==> src/rtl/play_timer_pkg.sv <==
// Shared types and constants for the MM:SS play timer.
// Latency: n/a (types and constants only).
// Backpressure: n/a.
package play_timer_pkg;

    typedef enum logic [1:0] {
        ST_PAUSE = 2'd0,
        ST_RUN   = 2'd1,
        ST_DONE  = 2'd2
    } state_e;

    // Largest value each BCD digit may hold before it rolls over
    localparam logic [3:0] BCD_MAX_SEC_L = 4'd9;
    localparam logic [3:0] BCD_MAX_SEC_H = 4'd5;
    localparam logic [3:0] BCD_MAX_MIN   = 4'd9;

    localparam int unsigned ELAPSED_W = 12;

    // True when the whole display reads 99:59 and must stop advancing
    function automatic logic at_display_max(input logic [3:0] min_h,
                                            input logic [3:0] min_l,
                                            input logic [3:0] sec_h,
                                            input logic [3:0] sec_l);
        return (min_h == BCD_MAX_MIN) && (min_l == BCD_MAX_MIN) &&
               (sec_h == BCD_MAX_SEC_H) && (sec_l == BCD_MAX_SEC_L);
    endfunction

endpackage

==> src/rtl/play_timer_if.sv <==
// Control inputs and MM:SS display outputs of the play timer.
// Latency: n/a (signal bundle only).
// Backpressure: none; all signals are levels or single-cycle pulses.
// master: drives music_select/play/song_len, receives digits and pulses.
// slave : the timer itself.
interface play_timer_if;
    logic [4:0]  music_select;
    logic        play;
    logic [11:0] song_len;
    logic [3:0]  sec_l;
    logic [3:0]  sec_h;
    logic [3:0]  min_l;
    logic [3:0]  min_h;
    logic        sec_tick;
    logic        song_end;

    modport master (
        output music_select, play, song_len,
        input  sec_l, sec_h, min_l, min_h, sec_tick, song_end
    );

    modport slave (
        input  music_select, play, song_len,
        output sec_l, sec_h, min_l, min_h, sec_tick, song_end
    );
endinterface

==> src/rtl/play_timer_bcd_digit.sv <==
// One BCD display digit that counts 0..MAX and carries out when it wraps.
// Latency: digit updates on the clock edge after inc_i/clr_i; carry_o is combinational.
// Backpressure: none; clr_i has priority over inc_i.
// Ports: clk_vga, rst_n, clr_i, inc_i -> digit_o (registered), carry_o.
module bcd_digit
    import play_timer_pkg::*;
#(
    parameter logic [3:0] MAX = BCD_MAX_SEC_L
)
(
    input  logic       clk_vga,
    input  logic       rst_n,
    input  logic       clr_i,
    input  logic       inc_i,
    output logic [3:0] digit_o,
    output logic       carry_o
);

    logic [3:0] digit_q;
    logic [3:0] digit_d;

    always_comb begin
        digit_d = digit_q;
        if (clr_i) begin
            digit_d = 4'd0;
        end else if (inc_i) begin
            digit_d = (digit_q == MAX) ? 4'd0 : digit_q + 4'd1;
        end
    end

    always_ff @(posedge clk_vga or negedge rst_n) begin
        if (!rst_n) begin
            digit_q <= 4'd0;
        end else begin
            digit_q <= digit_d;
        end
    end

    // Carry is suppressed by clear so a restart never ripples into the next digit
    assign carry_o = inc_i && !clr_i && (digit_q == MAX);
    assign digit_o = digit_q;

endmodule

==> src/rtl/play_timer.sv <==
// Elapsed play time as registered BCD MM:SS with second tick and optional end-of-song pulse.
// Latency: sec_tick and digits update together on the edge the prescaler wraps; song_end one cycle after that tick.
// Backpressure: none; play is a level, a music_select change restarts timing immediately.
// Ports: clk_vga, rst_n (async, active low); bus (slave): music_select, play, song_len in;
//        sec_l/sec_h/min_l/min_h, sec_tick, song_end out.
// Build option: define PLAY_TIMER_END_DET_EN to add song_end detection and the DONE state;
// otherwise song_end is tied low and song_len is ignored.
module play_timer
    import play_timer_pkg::*;
#(
    parameter int unsigned CLK_FREQ = 65000000
)
(
    input  logic          clk_vga,
    input  logic          rst_n,
    play_timer_if.slave   bus
);

    localparam int unsigned PW = (CLK_FREQ > 1) ? $clog2(CLK_FREQ) : 1;
    localparam logic [PW-1:0] PRESC_LAST = PW'(CLK_FREQ - 1);

    state_e         state_q, state_d;
    logic [PW-1:0]  presc_q, presc_d;
    logic [4:0]     sel_q;
    logic           tick_q;

    logic           restart;
    logic           run_en;
    logic           wrap;
    logic           sat;
    logic           inc;
    logic           end_hit;

    logic [3:0]     sec_l, sec_h, min_l, min_h;
    logic           c_sec_l, c_sec_h, c_min_l;
    logic           carry_unused;

    // Any change of track, including one coinciding with a wrap or song end, wins
    assign restart = (bus.music_select != sel_q);

    always_comb begin
        state_d = state_q;
        case (state_q)
            ST_PAUSE: if (bus.play) state_d = ST_RUN;
            ST_RUN: begin
                if (end_hit) begin
                    state_d = ST_DONE;
                end else if (!bus.play) begin
                    state_d = ST_PAUSE;
                end
            end
            ST_DONE:  state_d = ST_DONE;
            default:  state_d = ST_PAUSE;
        endcase
        if (restart) begin
            state_d = bus.play ? ST_RUN : ST_PAUSE;
        end
    end

    // The prescaler counts every cycle whose next state is RUN, so the first
    // cycle play is seen already counts and a second is exactly CLK_FREQ
    // playing cycles. Paused/done cycles hold the fraction.
    assign run_en = (state_d == ST_RUN) && !restart;
    assign wrap   = run_en && (presc_q == PRESC_LAST);
    assign sat    = at_display_max(min_h, min_l, sec_h, sec_l);
    assign inc    = wrap && !sat;

    always_comb begin
        presc_d = presc_q;
        if (restart) begin
            presc_d = '0;
        end else if (run_en) begin
            presc_d = (presc_q == PRESC_LAST) ? '0 : presc_q + PW'(1);
        end
    end

    always_ff @(posedge clk_vga or negedge rst_n) begin
        if (!rst_n) begin
            state_q <= ST_PAUSE;
            presc_q <= '0;
            sel_q   <= 5'd0;
            tick_q  <= 1'b0;
        end else begin
            state_q <= state_d;
            presc_q <= presc_d;
            sel_q   <= bus.music_select;
            tick_q  <= inc;
        end
    end

    bcd_digit #(.MAX(BCD_MAX_SEC_L)) u_sec_l (
        .clk_vga (clk_vga), .rst_n (rst_n), .clr_i (restart),
        .inc_i   (inc),     .digit_o (sec_l), .carry_o (c_sec_l)
    );

    bcd_digit #(.MAX(BCD_MAX_SEC_H)) u_sec_h (
        .clk_vga (clk_vga), .rst_n (rst_n), .clr_i (restart),
        .inc_i   (c_sec_l), .digit_o (sec_h), .carry_o (c_sec_h)
    );

    bcd_digit #(.MAX(BCD_MAX_MIN)) u_min_l (
        .clk_vga (clk_vga), .rst_n (rst_n), .clr_i (restart),
        .inc_i   (c_sec_h), .digit_o (min_l), .carry_o (c_min_l)
    );

    // min_h never reaches its carry: increments stop at 99:59
    bcd_digit #(.MAX(BCD_MAX_MIN)) u_min_h (
        .clk_vga (clk_vga), .rst_n (rst_n), .clr_i (restart),
        .inc_i   (c_min_l), .digit_o (min_h), .carry_o (carry_unused)
    );

    assign bus.sec_l    = sec_l;
    assign bus.sec_h    = sec_h;
    assign bus.min_l    = min_l;
    assign bus.min_h    = min_h;
    assign bus.sec_tick = tick_q;

`ifdef PLAY_TIMER_END_DET_EN
    logic [ELAPSED_W-1:0] elapsed_q;
    logic                 end_q;

    // Equality is only tested on the cycle right after a tick, so lowering
    // song_len below the elapsed time can never trigger a late end pulse.
    assign end_hit = tick_q && (bus.song_len != '0) && (elapsed_q == bus.song_len);

    always_ff @(posedge clk_vga or negedge rst_n) begin
        if (!rst_n) begin
            elapsed_q <= '0;
            end_q     <= 1'b0;
        end else begin
            if (restart) begin
                elapsed_q <= '0;
            end else if (inc && !(&elapsed_q)) begin
                elapsed_q <= elapsed_q + ELAPSED_W'(1);
            end
            end_q <= end_hit && !restart;
        end
    end

    assign bus.song_end = end_q;
`else
    logic unused_song_len;

    assign end_hit         = 1'b0;
    assign unused_song_len = ^bus.song_len;
    assign bus.song_end    = 1'b0;
`endif

endmodule
==> src/flat_wrapper.sv <==
// flat-port wrapper written by rule: the top's interface ports become plain ports
module play_timer_flat import play_timer_pkg::*;
#(
    parameter int unsigned CLK_FREQ = 65000000
)
  (clk_vga, rst_n, bus_music_select, bus_play, bus_song_len, bus_sec_l, bus_sec_h, bus_min_l, bus_min_h, bus_sec_tick, bus_song_end);
  play_timer_if bus_i ();
  input  logic clk_vga;
  input  logic rst_n;
  input wire logic [$bits(bus_i.music_select)-1:0] bus_music_select;
  input wire logic [$bits(bus_i.play)-1:0] bus_play;
  input wire logic [$bits(bus_i.song_len)-1:0] bus_song_len;
  output wire logic [$bits(bus_i.sec_l)-1:0] bus_sec_l;
  output wire logic [$bits(bus_i.sec_h)-1:0] bus_sec_h;
  output wire logic [$bits(bus_i.min_l)-1:0] bus_min_l;
  output wire logic [$bits(bus_i.min_h)-1:0] bus_min_h;
  output wire logic [$bits(bus_i.sec_tick)-1:0] bus_sec_tick;
  output wire logic [$bits(bus_i.song_end)-1:0] bus_song_end;
  assign bus_i.music_select = bus_music_select;
  assign bus_i.play = bus_play;
  assign bus_i.song_len = bus_song_len;
  assign bus_sec_l = bus_i.sec_l;
  assign bus_sec_h = bus_i.sec_h;
  assign bus_min_l = bus_i.min_l;
  assign bus_min_h = bus_i.min_h;
  assign bus_sec_tick = bus_i.sec_tick;
  assign bus_song_end = bus_i.song_end;
  play_timer #(.CLK_FREQ(CLK_FREQ)) u_core (.clk_vga(clk_vga), .rst_n(rst_n), .bus(bus_i));
endmodule
==> config.mk <==
export PLATFORM = ihp-sg13g2
export DESIGN_NAME = play_timer_flat
export DESIGN_NICKNAME = d
export VERILOG_FILES = /design/src/rtl/play_timer_pkg.sv /design/src/rtl/play_timer_if.sv /design/src/rtl/play_timer_bcd_digit.sv /design/src/rtl/play_timer.sv /design/src/flat_wrapper.sv
export SDC_FILE = /design/constraint.sdc
export NUM_CORES = 1
export LEC_CHECK = 0
export ABC_AREA = 1
export CAP_MARGIN = 20
export CORE_AREA = 22 22 113 116
export CTS_CLUSTER_SIZE = 8
export DETAILED_ROUTE_END_ITERATION = 6
export DIE_AREA = 0 0 135 138
export DONT_BUFFER_PORTS = 1
export PLACE_DENSITY_LB_ADDON = 0.3
export SLEW_MARGIN = 30
export SYNTH_ARGS = -nofsm -noshare
export SYNTH_HDL_FRONTEND = slang
export SYNTH_SLANG_ARGS = --single-unit
==> constraint.sdc <==
create_clock -name clk_vga -period 4.15 [get_ports clk_vga]
set_clock_uncertainty 0.1 [all_clocks]
set_input_delay 0.415 -clock clk_vga [delete_from_list [all_inputs] [get_ports clk_vga]]
set_output_delay 0.415 -clock clk_vga [all_outputs]
set_load 0.02 [all_outputs]
==> parameters.txt, run 1 <==
Parameter                              Value

Global routing
  Maximum number of pins on one net before global-route repair ... 51
  Via count of the first global-routing pass ... 2123
  Global-route total usage across every layer ... 5.82%
  Number of antenna violations at the first check in global routing ... 0
  First-pass GRT wire length ... 12.4 mm
  Final global-route overflow total ... 0

Timing
  Number of max-fanout violations in the final report ... 0
  Number of hold-slack violations in the final timing report ... 0
  Time the worst path needs with I/O delays and setup ... 1820 ps
  Final Max Slew Viols ... 0
  Number of setup violations in the final report ... 0
  Setup TNS Final ... 0 ps
  Unrepaired setup endpoints after global routing ... no
  Post-route clock period utilization ... 43.9%
  Slew at the pin closest to its max-slew limit ... 293 ps
  Max frequency ... 549 MHz
  Headroom to the max-slew limit ... 88.3%

Pwr
  Standby leakage power ... 224 nW
  Switching fraction of total power ... 14.8%
  Maximum vdd drop ... 3.68 mV
  Flop pwr share ... 75.2%
  Clock group share of total power ... 22.3%
  Cell Int Power ... 0.000745 W
  Net load switching power ... 0.000130 W
  Power density cells ... 177 mW/mm^2
  Combinational fraction of design power ... 2.5%

Critical path
  Critical Path Sink Type ... flip-flop
  Data required, critical path ... 4160 ps
  Reg2reg end ... u_core.presc_q[11]
  Slack of the worst reg-to-reg path ... 2330 ps
  Startpoint type of the worst setup path ... flip-flop
  Worst-path maximum fanout ... 7
  WS Path Type ... flip-flop to flip-flop
  Path depth of the worst reg2reg path ... 11
  Data arrival, critical path ... 1830 ps
  Critical R2R Launch ... u_core.sel_q[0]

Clock network
  Buffer depth of the longest clock path ... 2
  Buffer cell driving the clock tree root ... buf_4
  Hold buffer count at CTS ... 0
  Number of buffers created by CTS ... 9
  Clock slew seen by the registers of the worst setup and hold paths ... 50 ps
  Worst skew pair latency ... 240 ps
  Clock H-tree levels ... 3
  Post-CTS Resized ... 0
  Number of clock sinks ... 50
  TritonCTS clock tree ... built
  # Post-CTS Setup Buffers ... 0

Run status
  Run status ... completed

Worst hold path
  Number of stages on the worst hold path ... 0
  Worst min-delay path endpoint ... u_core.sel_q[1]
  Path category of the worst min-delay check ... input port to flip-flop
  Startpoint of the lowest-slack hold path ... bus_music_select[1]

Yosys
  Syn Std Cell Area ... 0.00476 mm^2
  Most numerous cell types in the synthesized netlist ... 58 x nand2_1, 50 x dfrbpq_1, 47 x inv_1
  Count leader, synth ... nand2_1
  Sequential fraction of the synthesis area ... 51.4%
  Synthesized area per cell ... 14.6 um^2
  Post-synthesis register bit count ... 50
  Distinct cell type count after synthesis ... 27
  Synthesized Nets ... 346
  Top cells by area, synth ... dfrbpq_1 51%, nand2_1 8.8%, inv_1 5.4%, nor2_1 4.6%, nand3_1 4.2%
  Most frequently used flop master after synthesis ... dfrbpq_1
  Synth top area share ... 51.4%
  Post-synthesis cell type with the largest combined area ... dfrbpq_1
  Number of warnings printed during yosys synthesis ... 1
  Number of instances in the synthesized netlist ... 326

Flow run
  Count of maximum capacitance violations ... 0

Finish
  Post-route standard cell area excluding fillers ... 0.00495 mm^2
  Layout Area Growth over Synthesis ... 4.04%
  Final antenna diode count ... 0
  Layout filler cell count ... 423
  Layout cell share with drive strength beyond 1 ... 8.12%
  Number of nets in the layout ... 361

Drt
  WL final ... 7.39 mm
  Vias after detailed routing ... 2140
  Count of unresolved DRC violations after routing ... 0
  DR vias/cell ... 6.20
  Antenna-violating nets left ... 0
  WL per Instance ... 21.4 um
  Initial DRC count ... 159
  DRT Pass-1 Iters ... 4

Floorplanning
  Number of placed I/O pins ... 38
  Die W ... 135 um
  Initial standard-cell utilization of the core ... 57.8%
  DIE AREA ... 0.0186 mm^2
  Area of the core region ... 0.00823 mm^2
  Tapcell Cnt ... 0
  Vertical die dimension ... 138 um
  Row Count ... 24

Placement
  HPWL Detailed ... 5.36 mm
  RD Place Congestion ... 0.496
  Placed standard-cell area ... 0.00479 mm^2
  # port buffers ... 0
[power by group through the flow]
stage	logic (W)	clock network (W)	registers, W
2_1_floorplan	0.0000172	0	0.000666
5_1_grt	0.0000252	0.000216	0.000657
6_report	0.0000220	0.000195	0.000658
3_5_place_dp	0.0000218	0	0.000667
3_3_place_gp	0.0000215	0	0.000667
4_1_cts	0.0000219	0.000200	0.000657
[sequential cells by signal (all words and copies together), names as in the netlist]
| name | flops |
|---|---|
| u_core.u_min_l.digit_o | 4 |
| u_core.presc_q | 26 |
| u_core.state_q | 2 |
| u_core.bus.sec_tick | 1 |
| u_core.sel_q | 5 |
| u_core.u_sec_h.digit_o | 4 |
| u_core.u_sec_l.digit_o | 4 |
| u_core.u_min_h.digit_o | 4 |
[per-stage QoR]
step / hold WS [ps] / worst slack [ps] / power (W) / util [%] / instances
after detailed placement: 129 / 2090 / 0.000689 / 58.2 / 330
after CTS: 93.3 / 2330 / 0.000879 / 60.2 / 345
after global routing: 72.9 / 2150 / 0.000898 / 60.2 / 345
final: 106 / 2330 / 0.000875 / 60.2 / 345
after global placement: 130 / 2130 / 0.000688 / 58.2 / 330
after floorplan: 122 / 2640 / 0.000683 / - / 326
[layout by cell type (no fill, tap or decap), types with 9 or more instances in the layout]
master    count
buf_4         9
nand2_1      58
o21ai_1      20
nand3_1      22
dfrbpq_1     50
nor2_1       30
nor3_1       15
inv_1        53
nand4_1       9
a21oi_1      18
[critical path, cell delays in order, from the launching register on]
cell and delay [ps]:
dfrbpq_1 190, xnor2_1 90, nand4_1 130, nor2_2 180, inv_1 180, buf_1 180
nor2_2 180, inv_1 110, buf_1 170, nand2_1 70, inv_1 40, nor3_1 60
[cell type report]
type                       instances  area [um^2]  share of cell area, %
multi-input combinational        221         2000                   40.3
tie                                1         7.26                  0.147
clock buffer                       9          131                   2.64
sequential                        50         2450                   49.5
timing repair buffer               7         50.8                   1.03
inverter                          51          285                   5.75
clock inverter                     6         32.7                  0.659
[kinds of logic (layout without fill, tap and decap cells)]
kind of cell	Yosys count	after routing	share of synthesized area, %
simple gates	167	167	30.2
other cells	1	1	0.152
buf+inv	54	73	6.44
xor+xnor	8	8	2.44
compound gates	46	46	9.30
flops	50	50	51.4
[worst max path at each step]
stage	endpoint	cells past startpoint	slack, ps	from
3_3_place_gp	u_core.presc_q[11]	11	2130	bus_music_select[0]
4_1_cts	u_core.presc_q[11]	11	2330	u_core.sel_q[0]
2_1_floorplan	u_core.u_min_h.digit_o[0]	9	2640	bus_play
5_1_grt	u_core.presc_q[11]	11	2150	u_core.sel_q[0]
3_5_place_dp	u_core.presc_q[11]	11	2090	bus_music_select[0]
6_report	u_core.presc_q[11]	11	2330	u_core.sel_q[0]
[metal layers]
layer   wire, um  GRT usage (%)  up-vias  share of wire [%]
Metal1         -              -     1131                  -
Metal2      4020           14.6      974                 54
Metal3      3250           9.23       35                 44
Metal4       121              0        0                1.6
Metal5         0              0        -                  0
No activity file was read; power rests on OpenSTA's default activity.
==> inputs of run 2 (changes only) <==
- ABC_AREA: 1 -> 0
- CORE_AREA: 22 22 113 116 -> 22 22 117 120
- DIE_AREA: 0 0 135 138 -> 0 0 139 142
- clock period: 4.15 -> 1.7 ns (I/O delays scaled with it)
==> run 2 against run 1 <==
Against the previous run: the run now ends with max-fanout violations unresolved; sequential cell count unchanged; routed wire length rose by 21%; hold slack worse by 43 ps; sequential share of layout area is 5.8 points lower; global-route usage increased by 0.48 points; die area increased by 5.9%; sequential power grew 140%; first-iteration DRC count is 30% higher; synthesized area rose by 8.7%; total power grew 140%; maximum frequency rose by 14%; critical path type unchanged; largest cell class is now multi-input combinational cells.
==> parameters.txt, run 2 <==
Parameter                              Value

Run status
  Run status ... finished, violations left
  Violations in the final reports ... max-fanout violations

Yosys
  Number of instances in the synthesized netlist ... 326
  Synthesized Nets ... 346
  Synthesized area per cell ... 15.9 um^2
  Top cells by area, synth ... dfrbpq_1 47%, nor2_1 4.5%, nand4_1 4.2%, o21ai_1 3.7%, nand3_1 3.2%
  Count leader, synth ... dfrbpq_1
  Distinct cell type count after synthesis ... 34
  Synth top area share ... 47.4%
  Sequential fraction of the synthesis area ... 47.4%
  Number of warnings printed during yosys synthesis ... 1
  Post-synthesis cell type with the largest combined area ... dfrbpq_1
  Most frequently used flop master after synthesis ... dfrbpq_1
  Syn Std Cell Area ... 0.00517 mm^2
  Post-synthesis register bit count ... 50
  Most numerous cell types in the synthesized netlist ... 50 x dfrbpq_1, 32 x nor2_1, 22 x nand2_1

Finish
  Largest register by flop count ... u_core.presc_q
  Max FFs per register ... 26
  Top library cells by usage in the layout, fill and taps aside ... 50 x dfrbpq_1, 32 x nor2_1, 30 x buf_1
  Layout cell share with drive strength beyond 1 ... 5.98%
  Leading cell type in the layout, fill and taps excluded ... dfrbpq_1
  Top flop regs ... u_core.presc_q (26), u_core.sel_q (5)
  Final antenna diode count ... 0
  Filler-free cell count of the finished design ... 368
  Layout Area Growth over Synthesis ... 8.38%
  Number of nets in the layout ... 384
  Layout filler cell count ... 464

Clock network
  Worst skew pair latency ... 230 ps
  Number of clock sinks ... 50
  Clock H-tree levels ... 3
  TritonCTS clock tree ... built
  Clock slew seen by the registers of the worst setup and hold paths ... 50 ps
  Buffer depth of the longest clock path ... 2
  Number of buffers created by CTS ... 9
  Buffer cell driving the clock tree root ... buf_4

Timing
  Time the worst path needs with I/O delays and setup ... 1600 ps
  Slew at the pin closest to its max-slew limit ... 300 ps
  Headroom to the max-slew limit ... 88.0%
  Max frequency ... 625 MHz
  Number of max-fanout violations in the final report ... 1
  Number of hold-slack violations in the final timing report ... 0
  Fin Hold WS ... 63.2 ps
  Final worst-path setup slack ... 101 ps
  Post-route clock period utilization ... 94.1%
  Setup TNS Final ... 0 ps
  Number of setup violations in the final report ... 0
  Final Max Slew Viols ... 0

Floorplanning
  Number of placed I/O pins ... 38
  DIE AREA ... 0.0197 mm^2
  Row Count ... 25
  Area of the core region ... 0.00894 mm^2
  Vertical die dimension ... 142 um
  Tapcell Cnt ... 0
  Die W ... 139 um
  Initial standard-cell utilization of the core ... 57.9%

Pwr
  Maximum vdd drop ... 3.20 mV
  Power density cells ... 379 mW/mm^2
  Power Total ... 0.00212 W
  Standby leakage power ... 230 nW

Critical path
  Worst setup path startpoint ... u_core.presc_q[18]
  Critical Path Sink Type ... flip-flop
  Slack of the worst reg-to-reg path ... 100 ps
  Data required, critical path ... 1710 ps
  WS Path Type ... flip-flop to flip-flop
  Reg2reg end ... u_core.u_min_l.digit_o[1]
  Critical R2R Launch ... u_core.presc_q[18]
  Data arrival, critical path ... 1610 ps
  Path depth of the worst reg2reg path ... 7
  Worst-path maximum fanout ... 7
  Startpoint type of the worst setup path ... flip-flop

Global routing
  Maximum number of pins on one net before global-route repair ... 51
  Via count of the first global-routing pass ... 2396
  Final global-route overflow total ... 0
  Number of antenna violations at the first check in global routing ... 0
  Global-route total usage across every layer ... 6.30%
  First-pass GRT wire length ... 14.3 mm

Placement
  # port buffers ... 0
  RD Place Congestion ... 0.496
  Setup slack at placement ... 87.5 ps
  HPWL Detailed ... 6.40 mm
  Inst Count DP ... 343

Drt
  Vias after detailed routing ... 2454
  DRT Pass-1 Iters ... 4
  WL per Instance ... 24.2 um
  WL final ... 8.91 mm
  Count of unresolved DRC violations after routing ... 0
  Antenna-violating nets left ... 0
  Sum of Metal3 wire segment lengths after detailed routing ... 3.94 mm
  Total routed wire length on the Metal2 layer ... 4.75 mm
  Total Metal4 wirelength after detailed routing ... 228 um
  Initial DRC count ... 206
  DR vias/cell ... 6.67

Flow run
  Count of maximum capacitance violations ... 0

Worst hold path
  Path category of the worst min-delay check ... input port to asynchronous set/reset pin
[run 2: changes by cell type in the layout (fill, tap and decap cells not counted), moves of 9 or more]
cell,before,now
nor4_1,1,10
nand2_1,58,22
buf_1,7,30
nand4_1,9,20
or4_1,0,11
inv_1,53,24
[run 2: through the flow]
step	instance area, um^2	util (%)
after floorplan	5170	-
after global placement	5270	59.0
after detailed placement	5270	59.0
after CTS	5530	61.9
after global routing	5610	62.7
final	5610	62.7
[run 2: final cells by class]
cell class              instances  area, um^2  share of cell area (%)
tie cells                       1        7.26                   0.129
inverters                      18        98.0                    1.75
flip-flops and latches         50        2450                    43.7
multi-input cells             241        2470                    44.0
clock buffers                   9         131                    2.33
repair buffers                 43         421                    7.51
clock inverters                 6        32.7                   0.583
[run 2: repair_timing]
item | in CTS | in global routing
resized for setup | 0 | 1
setup buffers | 0 | 3
hold buffers | 6 | 1
hold endpoints to repair | 56 | 50
setup endpoints to repair | 0 | 8
[run 2: routing by layer]
metal   GRT usage (%)  part of all wire, %  vias to the layer above
Metal4              0                  2.6                        0
Metal5              0                    0                        -
Metal1              -                    -                     1276
Metal2           16.2                   53                     1125
Metal3           9.83                   44                       53
[run 2: how the worst max path moves through the flow]
stage                                     end  slack (ps)  cells after the start
finish              u_core.u_min_l.digit_o[1]         100                      7
global route        u_core.u_min_l.digit_o[1]          -2                      7
CTS                 u_core.u_sec_l.digit_o[2]          60                      7
detailed placement  u_core.u_sec_l.digit_o[2]          90                      7
global placement    u_core.u_sec_l.digit_o[2]         130                      7
floorplan           u_core.u_min_h.digit_o[0]         240                      6
[run 2: critical path: stages (launching register included)]
cell and delay [ps]:
dfrbpq_1 230, nand4_1 190, nor4_2 270, buf_1 130, nand4_1 110, buf_1 160, or4_1 210, a21oi_1 70
[run 2: power breakdown]
group	switching, W	internal (W)	total [W]
logic	0.0000398	0.0000236	0.0000635
registers	0.00000173	0.00159	0.00159
clock network	0.000267	0.000206	0.000474
[run 2: cells by family (layout without fill, tap and decap cells)]
kind of cell | count (synthesis) | count (layout) | share of synthesized area (%)
AOI/OAI and AO/OA | 47 | 47 | 8.98
xor gates and xnor gates | 18 | 18 | 5.05
buffers and inverters | 34 | 76 | 4.81
DFF | 50 | 50 | 47.4
muxes | 3 | 3 | 1.05
other | 1 | 1 | 0.140
and+or+nand+nor | 173 | 173 | 32.6
==> inputs of run 3 (changes only) <==
- CTS_BUF_LIST: not set -> sg13g2_buf_16
==> run 3 against run 2 <==
Against the previous run: the run now ends clean; critical path depth unchanged; cell area rose by 4.4%; maximum frequency up 0.71%; total power up 31%; core utilization is 2.8 points higher; highest routed layer is now Metal5.
==> parameters.txt, run 3 (synthesis results as in run 2) <==
Parameter                              Value

Clock network
  Clock slew seen by the registers of the worst setup and hold paths ... 20 ps
  Number of buffers created by CTS ... 9
  Number of clock sinks ... 50
  Clock H-tree levels ... 3
  TritonCTS clock tree ... built
  Buffer cell driving the clock tree root ... buf_16
  Worst skew pair latency ... 160 ps
  Buffer depth of the longest clock path ... 2

Floorplanning
  DIE AREA ... 0.0197 mm^2
  Initial standard-cell utilization of the core ... 57.9%
  Vertical die dimension ... 142 um
  Number of placed I/O pins ... 38
  Area of the core region ... 0.00894 mm^2
  Die W ... 139 um
  Tapcell Cnt ... 0
  Row Count ... 25

Placement
  HPWL Detailed ... 6.40 mm
  RD Place Congestion ... 0.496
  # port buffers ... 0
  Setup slack at placement ... 87.5 ps

Drt
  Vias after detailed routing ... 2465
  WL per Instance ... 24.3 um
  Antenna-violating nets left ... 0
  DR vias/cell ... 6.70
  Total routed wire length on the Metal2 layer ... 4.80 mm
  WL final ... 8.94 mm
  Initial DRC count ... 202
  DRT Pass-1 Iters ... 4
  Sum of Metal3 wire segment lengths after detailed routing ... 3.93 mm
  Count of unresolved DRC violations after routing ... 0
  Total Metal4 wirelength after detailed routing ... 205 um

Timing
  Final worst-path setup slack ... 112 ps
  Headroom to the max-slew limit ... 88.2%
  Final Max Slew Viols ... 0
  Number of max-fanout violations in the final report ... 0
  Number of setup violations in the final report ... 0
  Number of hold-slack violations in the final timing report ... 0
  Post-route clock period utilization ... 93.4%
  Max frequency ... 630 MHz
  Time the worst path needs with I/O delays and setup ... 1590 ps
  Fin Hold WS ... 9.41 ps
  Slew at the pin closest to its max-slew limit ... 295 ps

Global routing
  First-pass GRT wire length ... 14.4 mm
  Number of antenna violations at the first check in global routing ... 0
  Final global-route overflow total ... 0
  Via count of the first global-routing pass ... 2383
  Maximum number of pins on one net before global-route repair ... 51
  Global-route total usage across every layer ... 6.39%

Pwr
  Power density cells ... 477 mW/mm^2
  Standby leakage power ... 224 nW
  Maximum vdd drop ... 3.59 mV

Finish
  Leading cell type in the layout, fill and taps excluded ... dfrbpq_1
  Top library cells by usage in the layout, fill and taps aside ... 50 x dfrbpq_1, 32 x nor2_1, 31 x buf_1
  Number of nets in the layout ... 384
  Multi-input gate area ... 0.00247 mm^2
  Layout cell share with drive strength beyond 1 ... 5.43%
  Largest register by flop count ... u_core.presc_q
  Layout filler cell count ... 439
  Top flop regs ... u_core.presc_q (26), u_core.sel_q (5)
  Layout Area Growth over Synthesis ... 13.2%
  Final antenna diode count ... 0
  Sequential cell area ... 0.00245 mm^2
  Max FFs per register ... 26

Critical path
  Startpoint type of the worst setup path ... flip-flop
  WS Path Type ... flip-flop to flip-flop
  Data arrival, critical path ... 1530 ps
  Critical Path Sink Type ... flip-flop
  Data required, critical path ... 1640 ps
  Worst-path maximum fanout ... 7

Worst hold path
  Path category of the worst min-delay check ... input port to asynchronous set/reset pin

Flow run
  Count of maximum capacitance violations ... 0

Run status
  Run status ... completed
run 3: area by class of cell:
type	instances	area share, %
Timing Repair Buffer	43	6.66
Multi-Input combinational cell	241	42.2
Tie cell	1	0.124
Clock buffer	9	6.97
Inverter	18	1.67
Clock inverter	6	0.558
Sequential cell	50	41.8
run 3: critical path, cell delays in order, from the launching register on:
cell	delay, ps
dfrbpq_1	220
nand4_1	200
nor4_2	270
buf_1	120
nand4_1	110
buf_1	160
or4_1	210
a21oi_1	70
run 3: final timing paths:
path / start / end / slack [ps] / depth (start not counted)
max reg2reg: u_core.presc_q[17] / u_core.u_min_l.digit_o[1] / 110 / 7
min: rst_n / u_core.sel_q[1] / 9 / 0
min reg2reg: u_core.state_q[0] / u_core.state_q[1] / 130 / 1
max: u_core.presc_q[17] / u_core.u_min_l.digit_o[1] / 110 / 7
max in group asynchronous: rst_n / u_core.u_sec_l.digit_o[0] / 1080 / 1
min in group clk_vga: u_core.state_q[0] / u_core.state_q[1] / 130 / 1
run 3: stage by stage:
stage,instance area [um^2],power (W),setup TNS (ps),utilization (%),instances
after detailed placement,5270,0.00165,0,59.0,343
after CTS,5810,0.00280,0,65.0,364
after floorplan,5170,0.00164,0,-,326
after global placement,5270,0.00165,0,59.0,343
final,5850,0.00279,0,65.5,368
after global routing,5850,0.00284,-6.44,65.5,368
run 3: power by group:
part	total, W	internal [W]	switching [W]
combinational	0.0000465	0.0000202	0.0000263
sequential	0.00160	0.00160	0.00000173
clock	0.00114	0.000780	0.000365
total	0.00279	0.00240	0.000393
run 3: metal layers:
layer | track usage [%] | vias up | share of wire [%]
Metal2 | 16.5 | 1139 | 54
Metal1 | - | 1278 | -
Metal3 | 9.90 | 46 | 44
Metal5 | 0 | - | 0.056
Metal4 | 0.0486 | 2 | 2.3
run 3: timing repair:
item,in CTS,in global routing
endpoints found under the hold margin,6,2
hold buffers,6,1
setup endpoints to repair,0,8
setup buffers,0,3
gates resized for setup,0,0
